`src/rtl/xswitch_pkg.sv`:
```
// xswitch shared definitions.
// Port-count and word-width defaults plus the derived tag types.
package xswitch_pkg;

  localparam int DEF_NPORTS = 4;
  localparam int DEF_DW     = 8;
  localparam int DEF_AW     = $clog2(DEF_NPORTS);

  typedef logic [DEF_AW-1:0] port_idx_t;
  typedef logic [DEF_DW-1:0] word_t;

endpackage

```
`src/rtl/rr_arbiter.sv`:
```
// Round-robin arbiter for one crossbar output.
// Holds its own priority pointer; advances past each winner.
module rr_arbiter #(
  parameter  int N  = 4,
  localparam int AW = $clog2(N)
) (
  input  logic          clk,
  input  logic          reset,
  input  logic [N-1:0]  req,
  output logic [N-1:0]  gnt,
  output logic [AW-1:0] gnt_idx,
  output logic          gnt_vld
);

  logic [AW-1:0] ptr;
  logic [AW-1:0] idx;

  // N is a power of two, so AW-bit addition wraps mod N.
  always_comb begin
    gnt     = '0;
    gnt_idx = '0;
    gnt_vld = 1'b0;
    idx     = '0;
    for (int k = 0; k < N; k++) begin
      idx = ptr + AW'(k);
      if (!gnt_vld && req[idx]) begin
        gnt_vld  = 1'b1;
        gnt[idx] = 1'b1;
        gnt_idx  = idx;
      end
    end
  end

  always_ff @(posedge clk or negedge reset) begin
    if (!reset) begin
      ptr <= '0;
    end else if (gnt_vld) begin
      ptr <= gnt_idx + AW'(1);
    end
  end

endmodule

```
`src/rtl/xswitch.sv`:
```
// Four-port crossbar packet switch with per-output round-robin.
// Granted words land in the output registers one cycle later.
module xswitch
  import xswitch_pkg::*;
#(
  parameter  int NPORTS = DEF_NPORTS,
  parameter  int DW     = DEF_DW,
  localparam int AW     = $clog2(NPORTS)
) (
  input  logic                 clk,
  input  logic                 reset,
  input  logic [NPORTS-1:0]    in_valid,
  input  logic [NPORTS*AW-1:0] in_addr,
  input  logic [NPORTS*DW-1:0] in_data,
  output logic [NPORTS-1:0]    in_ready,
  output logic [NPORTS-1:0]    out_valid,
  output logic [NPORTS*DW-1:0] out_data,
  output logic [NPORTS*AW-1:0] out_src
);

  logic [NPORTS-1:0] req  [NPORTS];
  logic [NPORTS-1:0] gnt  [NPORTS];
  logic [AW-1:0]     gidx [NPORTS];
  logic [DW-1:0]     din  [NPORTS];
  logic [NPORTS-1:0] gany;

  // req[j][i]: input i wants output j
  always_comb begin
    for (int j = 0; j < NPORTS; j++) begin
      req[j] = '0;
      for (int i = 0; i < NPORTS; i++) begin
        req[j][i] = in_valid[i] &&
                    (in_addr[i*AW +: AW] == AW'(j));
      end
    end
  end

  always_comb begin
    for (int i = 0; i < NPORTS; i++) begin
      din[i] = in_data[i*DW +: DW];
    end
  end

  for (genvar j = 0; j < NPORTS; j++) begin : g_arb
    rr_arbiter #(.N(NPORTS)) u_arb (
      .clk     (clk),
      .reset   (reset),
      .req     (req[j]),
      .gnt     (gnt[j]),
      .gnt_idx (gidx[j]),
      .gnt_vld (gany[j])
    );
  end

  // One request per input, so at most one grant column is set.
  always_comb begin
    in_ready = '0;
    for (int j = 0; j < NPORTS; j++) begin
      in_ready = in_ready | gnt[j];
    end
    if (!reset) in_ready = '0;
  end

  always_ff @(posedge clk or negedge reset) begin
    if (!reset) begin
      out_valid <= '0;
      out_data  <= '0;
      out_src   <= '0;
    end else begin
      for (int j = 0; j < NPORTS; j++) begin
        out_valid[j] <= gany[j];
        if (gany[j]) begin
          out_data[j*DW +: DW] <= din[gidx[j]];
          out_src[j*AW +: AW]  <= gidx[j];
        end
      end
    end
  end

endmodule

```
`config.mk`:
```
export PLATFORM = asap7
export DESIGN_NAME = xswitch
export DESIGN_NICKNAME = d
export VERILOG_FILES = /design/src/rtl/xswitch_pkg.sv /design/src/rtl/rr_arbiter.sv /design/src/rtl/xswitch.sv
export SDC_FILE = /design/constraint.sdc
export NUM_CORES = 1
export LEC_CHECK = 0
export BUFFER_PORTS_ARGS = -buffer_cell BUFx3_ASAP7_75t_R
export CORE_ASPECT_RATIO = 0.6
export CORE_MARGIN = 1.2
export CORE_UTILIZATION = 55
export CORNER = WC
export CTS_CLUSTER_DIAMETER = 8
export DETAILED_ROUTE_END_ITERATION = 10
export PLACE_DENSITY = 0.8
export SYNTH_ARGS = -nofsm -noshare
export SYNTH_HDL_FRONTEND = slang
export SYNTH_SLANG_ARGS = --single-unit
```
`constraint.sdc`:
```
# times in ps, capacitances in fF
create_clock -name clk -period 815 [get_ports clk]
set_clock_uncertainty 15 [all_clocks]
set_input_delay 81.5 -clock clk [delete_from_list [all_inputs] [get_ports clk]]
set_output_delay 81.5 -clock clk [all_outputs]
set_load 2 [all_outputs]
```
## After elaboration in Yosys (flattened, before gate mapping)

Index checks and enable logic that the tools add are counted.

| operators by class | value |
|---|---|
| multiplexer cells | 125 |
| eq/ne operators | 12 |
| $lt $le $gt $ge | 36 |
| reduce and logical (&&, ||, !) cells | 60 |
| add/sub/neg operators | 16 |
| div/mod/pow operators | 0 |
| multipliers | 0 |
| shifts and indexed selects | 0 |
| bitwise gates (word level) | 19 |

Operators by type and width:

| cell | count |
|---|---|
| two-way mux 4 bit | 17 |
| binary-select mux 8 bit (select 2 bit) | 4 |
| two-way mux 8 bit | 8 |
| bitwise OR 4 bit | 15 |
| < comparator 2 x 3 -> 1 bit, second input constant | 16 |
| two-way mux 1 bit | 48 |
| logical AND 1 bit | 44 |
| binary-select mux 1 bit (select 2 bit) | 16 |
| demux 1 bit (select 2 bit) | 16 |
| greater-or-equal comparator 2 x 1 -> 1 bit, second input constant | 16 |
| two-way mux 2 bit | 16 |
| adder 2 x 1 -> 2 bit, second input constant | 8 |
| adder 2 bit, second input constant | 8 |
| equality test 2 bit, second input constant | 8 |
| greater-or-equal comparator 3 bit, second input constant | 4 |
| zero test 1 bit | 12 |
| inverter 2 -> 3 bit | 4 |
| equality test 2 x 1 -> 1 bit, second input constant | 4 |
| zero test 2 bit | 4 |

| word-level totals | value |
|---|---|
| bits in latches | 0 |
| memory bits (read-only) | 0 |
| word-level logic and storage cells | 281 |
| memories kept | 0 |
| bits in registers | 52 |
| bits in writable memories | 0 |

## Logic depth before layout (Yosys ltp)

Gate-level depths: netlist of run 1.

| logic depth | value |
|---|---|
| depth in word-level cells | 18 |
| mapped depth | 10 |
| mapped depth without buffers | 6 |

## Cells and area by module

Synthesis of run 1 repeated with hierarchy kept, for this count alone.

| unflattened totals | value |
|---|---|
| cell total of the unflattened synthesis | 503 |
| area total of the unflattened synthesis | 62.023 µm² |

By module, submodules not included:

| module | instances | cells each | sequential area each (µm²) | area an instance (µm²) |
|---|---|---|---|---|
| xswitch | 1 | 336 | 16.680 | 43.040 |
| rr_arbiter at g_arb[0].u_arb ... | 3 | 42 | 0.758 | 4.768 |
| rr_arbiter at g_arb[3].u_arb | 1 | 41 | 0.758 | 4.680 |

## Worst setup path after synthesis of run 1

Ideal clock, no wire load.

| timing path | value |
|---|---|
| kind | register to output |
| start | register g_arb[3].u_arb.ptr[1] |
| end | output in_ready[2] |
| stages on the path, launching flop included | 8 |
| path slack | 299.9 ps |
| path buffers | 1 |
| required time | 718.5 ps |
| arrival time | 418.6 ps |
| cell sequence | DFFASRHQNx1 -> AND4x1 -> OR4x1 -> AOI22x1 -> NAND2x2 -> BUFx6f -> AO32x1 -> OA21x2 |

| between the ends | value |
|---|---|
| longest elaborated chain between the ends | 14 |
| elaborated cells on any way between the ends | 49 |
| those cells by class | add/sub: 3; order compare: 8; mux: 24; bitwise: 4; reduce/logical: 10 |

RTL lines:

| element | line | RTL |
|---|---|---|
| from (decl) | rr_arbiter.sv:15 | `logic [AW-1:0] ptr;` |
| from (signal assigned) | rr_arbiter.sv:38 | `ptr <= gnt_idx + AW'(1);` |
| parallel branches: the longest is 11 deep, another holds < comparator 2 x 3 -> 1 bit | n/a |  |
| two-way mux 4 bit (*) | rr_arbiter.sv:26 | `if (!gnt_vld && req[idx]) begin` |
| bitwise OR 4 bit (*) | xswitch.sv:59 | `in_ready = in_ready \| gnt[j];` |
| two-way mux 4 bit (*) | xswitch.sv:61 | `if (!reset) in_ready = '0;` |
| to (decl) | xswitch.sv:15 | `output logic [NPORTS-1:0] in_ready,` |

Mark *: on every way between the ends. The select of a mux whose other input is x is not followed.

## Worst setup path after layout of run 1

Same ends and word-level chain as after synthesis.

==> results of run 1 <==
[state kept, by name, summed over array words and instances (netlist names)]
signal	flops
out_src	8
g_arb.u_arb.ptr	8
out_data	32
out_valid	4
[critical path: stages (launching register included)]
cell         delay (ps)
DFFASRHQNx1         130
AND4x1               46
OR4x1                64
AOI22x1              97
NAND2x2              81
AO32x1               66
OA21x2               38
BUFx3                30
[worst paths after layout]
check,slack [ps],depth (start not counted),end,start
min,16,2,out_data[29],reset
max in group asynchronous,610,3,g_arb[1].u_arb.ptr[1],reset
max reg2reg,242,6,out_data[2],g_arb[0].u_arb.ptr[1]
max,78,7,in_ready[2],g_arb[3].u_arb.ptr[1]
min reg2reg,69,1,out_src[5],out_src[5]
min in group clk,46,3,out_data[5],in_data[5]
[synth_stat cells]
cell type and instances:
AND3x2 1, AND4x2 1, AOI211x1 1, NAND3x1 1, OA31x2 13, DFFASRHQNx1 52, OA21x2 26, OR4x1 11
BUFx2 16, AOI22x1 2, AOI21x1 3, AND2x4 1, OR2x2 5, BUFx6f 19, AND5x1 5, AND2x2 49
AO31x2 2, NAND2x2 2, XNOR2x2 1, BUFx3 20, TIEHIx1 1, BUFx4f 1, AO211x2 1, INVx1 67
INVx2 3, OR5x1 2, OR3x1 13, AO33x2 1, OA22x2 1, AND4x1 29, AO32x1 7, NOR2x1 10
NAND2x1 26, AO221x1 44, AND3x1 25, AO21x1 45, OAI21x1 11, OAI22x1 1, AO22x1 2, OA211x2 26
[metal layers]
layer  up-vias  wire length, um  GRT usage
M3         721              735     0.1921
M2        3035              601     0.3003
M1        2138                -          -
M5           6               72    0.02157
M4          94              401    0.05544
M7           -                0          0
M6           0                7          0
[through the flow]
stage	power [mW]	area, sq um	util
after floorplan	0.1660	71.17	-
after global placement	0.1838	75.38	0.6270
after detailed placement	0.1847	75.38	0.6270
after CTS	0.2159	76.28	0.6345
after global routing	0.2236	76.28	0.6345
final	0.2161	76.28	0.6345
[kinds of logic after synthesis]
group,Yosys count
AO/OA/AOI/OAI,186
XOR/XNOR,1
buffers and inverters,126
flip-flops,52
other,1
AND/OR/NAND/NOR,181
[layout make-up]
| type | instances | area (sq um) | area share |
|---|---|---|---|
| sequential | 52 | 19.71 | 0.2584 |
| clock buffer | 8 | 0.8311 | 0.01089 |
| inverter | 70 | 3.106 | 0.04071 |
| multi-input combinational | 368 | 40.27 | 0.5279 |
| tap | 62 | 1.808 | 0.02370 |
| tie | 52 | 2.274 | 0.02982 |
| timing repair buffer | 95 | 8.281 | 0.1086 |
[power by group through the flow]
| stage | registers [mW] | clock network [mW] | logic, mW |
|---|---|---|---|
| floorplan | 0.0775 | 0 | 0.0885 |
| global placement | 0.0800 | 0 | 0.104 |
| detailed placement | 0.0801 | 0 | 0.105 |
| CTS | 0.0786 | 0.0322 | 0.105 |
| global route | 0.0795 | 0.0335 | 0.111 |
| finish | 0.0787 | 0.0320 | 0.105 |
[placed cells by master (no fill, tap or decap), types with 2 or more instances in the layout]
cell	count
AO21x1	45
OAI21x1	11
AO32x1	7
BUFx2	4
DFFASRHQNx1	52
AND3x1	25
AO22x1	2
AO31x2	2
OR5x1	2
AOI22x1	2
AOI21x1	3
AO221x1	44
OR3x1	13
OR2x2	5
INVx1	67
AND2x2	49
BUFx4	5
NAND2x1	26
OR4x1	11
OA211x2	26
OA31x2	13
NAND2x2	2
AND4x1	29
BUFx3	93
INVx2	3
AND5x1	5
NOR2x1	10
OA21x2	26
TIEHIx1	52
==> run_results.csv, run 1 <==
group,metric,value,unit
outcome,status,"complete, no violations",
global_route,grt-ovfl-total,0,
worst_setup_path,critPathKind,"reg -> out",
placement,pre_cts_slack,187.0,ps
sta,worst_pin_slew,210.3,ps
power_and_ir_drop,p_sw,79.78,uW
synth,netlist.area_leader.share,0.2860,
clock_tree,clk_pin_slew_worst_paths,44,ps
synth,synth_comb_area_leader,"compound AO/OA/AOI/OAI gates",
placement,portBuffers,93,
power_and_ir_drop,ir_drop,1180,uV
sta,slew_violations,0,
synth,ys_seq_area_frac,0.2860,
die,ios,94,
worst_setup_path,crit_path_max_fanout,20,
placement,gp_congestion,0.6565,
synth,yosysTopAreaCell,"DFFASRHQNx1",
route,drc,0,
global_route,grtUsageTotal,0.1155,
worst_setup_path,required,719,ps
synth,ys_seq_elements,52,
synth,ys_warn_count,1,
power_and_ir_drop,p_leak,743.2,nW
sta,hold_violations,0,
clock_tree,cts_buffer_depth,2,
sta,fin_crit_sh,0.9040,
synth,synthXorXnorAreaFrac,0.002327,
cells_and_area,post_route_cells_drive_above_1_share,0.3659,
sta,rsz0062_at_grt,"false",
run,max_cap_viol_count,0,
die,core_region_area,120.2,sq um
sta,max_slew_margin,0.3428,
worst_hold_path,hp-class,"in -> async",
route,firstDrtPassIters,4,
cells_and_area,fillCellCount,657,
global_route,grt_max_degree,33,
clock_tree,clk_latency,84,ps
route,vias_per_cell,8.478,
power_and_ir_drop,comb_power_share,0.488,
worst_setup_path,end_kind,"primary output",
sta,fmax,1357,MHz
synth,yosysUniqueCellTypes,40,
sta,layout_setup_ws,78.23,ps
synth,synth_area_leaders,"DFFASRHQNx1, AO221x1, AND2x2",
die,die_w,16.85,um
sta,fin_hold_ws,16.27,ps
clock_tree,numCtsBuffers,5,
placement,hpwl,1427,um
sta,setup_violations,0,
power_and_ir_drop,pwr-share-seq,0.364,
route,routed_wl,1818,um
die,start_util,0.5734,
synth,yosys.area_share.adder,0,
clock_tree,h-tree-depth,2,
synth,synth.cell_area,68.93,sq um
clock_tree,clock-root-buffer,"BUFx4",
route,wire_per_inst,2.571,um
power_and_ir_drop,pwr_density_cell,2833,nW/um^2
synth,syn_avg_cell_area,0.1260,sq um
clock_tree,cts_tree,"done",
route,drtIter0Drc,286,
power_and_ir_drop,p_int,135.6,uW
sta,fin_tns_setup,0,ps
placement,dp_cells,698,
worst_setup_path,start_kind,"flop",
worst_setup_path,arrival,640,ps
global_route,grt_pass1_wl,2749,um
clock_tree,clock-sinks,52,
power_and_ir_drop,pwr-share-clk,0.148,
clock_tree,cts_resized,0,
route,vias,5994,
die,fp-row-count,31,
cells_and_area,diodes,0,
power_and_ir_drop,switching_share,0.3691,
synth,synth-simple-area-share,0.2453,
clock_tree,postCtsSetupBuffers,0,
route,antenna_left,0,
synth,synth_compound_area_frac,0.3365,
clock_tree,ctsHoldBuffers,1,
die,dieArea,186.6,sq um
cells_and_area,syn_to_final_growth,10.66,%
sta,fin_crit,736.8,ps
synth,synthCells,547,
global_route,first_global_vias,5068,
cells_and_area,fin_cells,707,
cells_and_area,fin_nets,690,
die,die_y,11.07,um
Note: power is estimated with default switching activity, not from simulation.
==> run 2: changes to the inputs <==
- CORE_MARGIN: 1.2 -> 0.75
- MAX_ROUTING_LAYER: unset -> M5
==> run 2 against run 1 <==
- cell count down 0.14%
- power up 0.17%
- via count up 1.9%
- largest power group unchanged
- highest routed layer is now M5
==> run_results.csv, run 2 (synthesized netlist as in run 1, its figures left out) <==
group,metric,value,unit
power_and_ir_drop,pwr_density_cell,2840,nW/um^2
route,vias_per_cell,8.650,
placement,gp_congestion,0.7796,
worst_setup_path,end_kind,"primary output",
cells_and_area,fin_nets,690,
sta,slew_violations,0,
die,ios,94,
worst_hold_path,hp-class,"in -> async",
route,drc,0,
die,start_util,0.5712,
worst_setup_path,required,719,ps
die,dieArea,162.3,sq um
worst_setup_path,r2r_start,"g_arb[0].u_arb.ptr[1]",
route,route.m4.wl,391,um
sta,hold_violations,0,
die,core_region_area,120.7,sq um
clock_tree,clk_pin_slew_worst_paths,41,ps
route,m3_length,754,um
sta,fin_tns_setup,0,ps
power_and_ir_drop,total_power,216.5,uW
route,top_layer,"M5",
placement,dp_cells,698,
route,drtIter0Drc,262,
placement,hpwl,1416,um
clock_tree,cts_resized,0,
worst_setup_path,crit_path_max_fanout,20,
cells_and_area,final_common_cell,"BUFx3",
global_route,first_global_vias,5084,
outcome,status,"complete, no violations",
cells_and_area,fin_util,0.6318,
route,antenna_left,0,
sta,fin_crit,740.3,ps
clock_tree,clock-sinks,52,
run,max_cap_viol_count,0,
sta,setup_violations,0,
cells_and_area,reg_top3,"out_data (32), g_arb.u_arb.ptr (8), out_src (8)",
power_and_ir_drop,p_leak,743.2,nW
die,die_y,10.17,um
die,fp-row-count,31,
global_route,grt_pass1_wl,2711,um
clock_tree,h-tree-depth,2,
cells_and_area,diodes,0,
die,die_w,15.95,um
clock_tree,clock-root-buffer,"BUFx4",
global_route,grtUsageTotal,0.1763,
global_route,grt_max_degree,33,
sta,fin_crit_sh,0.9084,
route,routed_wl,1840,um
cells_and_area,layout_common_cells,"BUFx3, INVx1, DFFASRHQNx1, TIEHIx1, AND2x2",
cells_and_area,post_route_cells_drive_above_1_share,0.3649,
route,firstDrtPassIters,4,
power_and_ir_drop,ir_drop,966.6,uV
cells_and_area,fin_cells,706,
worst_setup_path,arrival,644,ps
sta,rsz0062_at_grt,"false",
clock_tree,numCtsBuffers,5,
cells_and_area,syn_to_final_growth,10.60,%
cells_and_area,largest_register,"out_data",
route,wl_m2,632,um
clock_tree,cts_tree,"done",
clock_tree,cts_buffer_depth,2,
route,wire_per_inst,2.606,um
clock_tree,postCtsSetupBuffers,0,
sta,fmax,1351,MHz
route,vias,6107,
sta,max_slew_margin,0.3161,
cells_and_area,largest_register_ffs,32,
worst_setup_path,start_kind,"flop",
sta,worst_pin_slew,218.8,ps
worst_setup_path,critPathKind,"reg -> out",
worst_setup_path,crit_path_start,"g_arb[3].u_arb.ptr[1]",
clock_tree,ctsHoldBuffers,1,
clock_tree,clk_latency,85,ps
global_route,grt-ovfl-total,0,
placement,portBuffers,93,
==> run 2: stage by stage <==
stage | hold WS, ps | setup slack, ps | cell area, sq um
CTS | 11.56 | 85.56 | 76.24
global route | 9.792 | 57.67 | 76.24
detailed placement | 70.72 | 188.2 | 75.38
global placement | 68.28 | 198.2 | 75.38
floorplan | 38.25 | 299.9 | 71.17
finish | 11.77 | 74.67 | 76.24
==> run 2: final cells by class <==
type / count / area [sq um]
tie: 52 / 2.274
timing repair buffer: 95 / 8.281
tap: 62 / 1.808
sequential: 52 / 19.71
clock buffer: 7 / 0.7873
fill: 633 / 44.44
multi-input combinational: 368 / 40.27
inverter: 70 / 3.106
==> run 2: worst paths after layout <==
kind                                endpoint  slack, ps  cells after the start
worst min-delay path            out_data[31]         12                      2
min in group clk                 out_data[6]         45                      3
max in group asynchronous        out_data[6]        604                      3
worst max register to register   out_data[3]        233                      6
worst min register to register    out_src[7]         71                      1
worst max-delay path             in_ready[2]         75                      7
==> run 2: critical path, stage by stage (launching register included) <==
cell and delay, ps:
DFFASRHQNx1 130, AND4x1 45, OR4x1 65, AOI22x1 97, NAND2x2 82, AO32x1 66, OA21x2 39, BUFx3 31
==> run 2: layer usage <==
layer / GRT usage / up-vias
M7: - / -
M2: 0.3620 / 3172
M3: 0.2245 / 711
M4: 0.05586 / 87
M1: - / 2137
M6: - / 0
M5: 0.02538 / 0
==> run 2: report_power, final <==
part	internal [mW]	switching (mW)
sequential	0.0700	0.00855
clock	0.0137	0.0179
combinational	0.0518	0.0538
total	0.136	0.0802
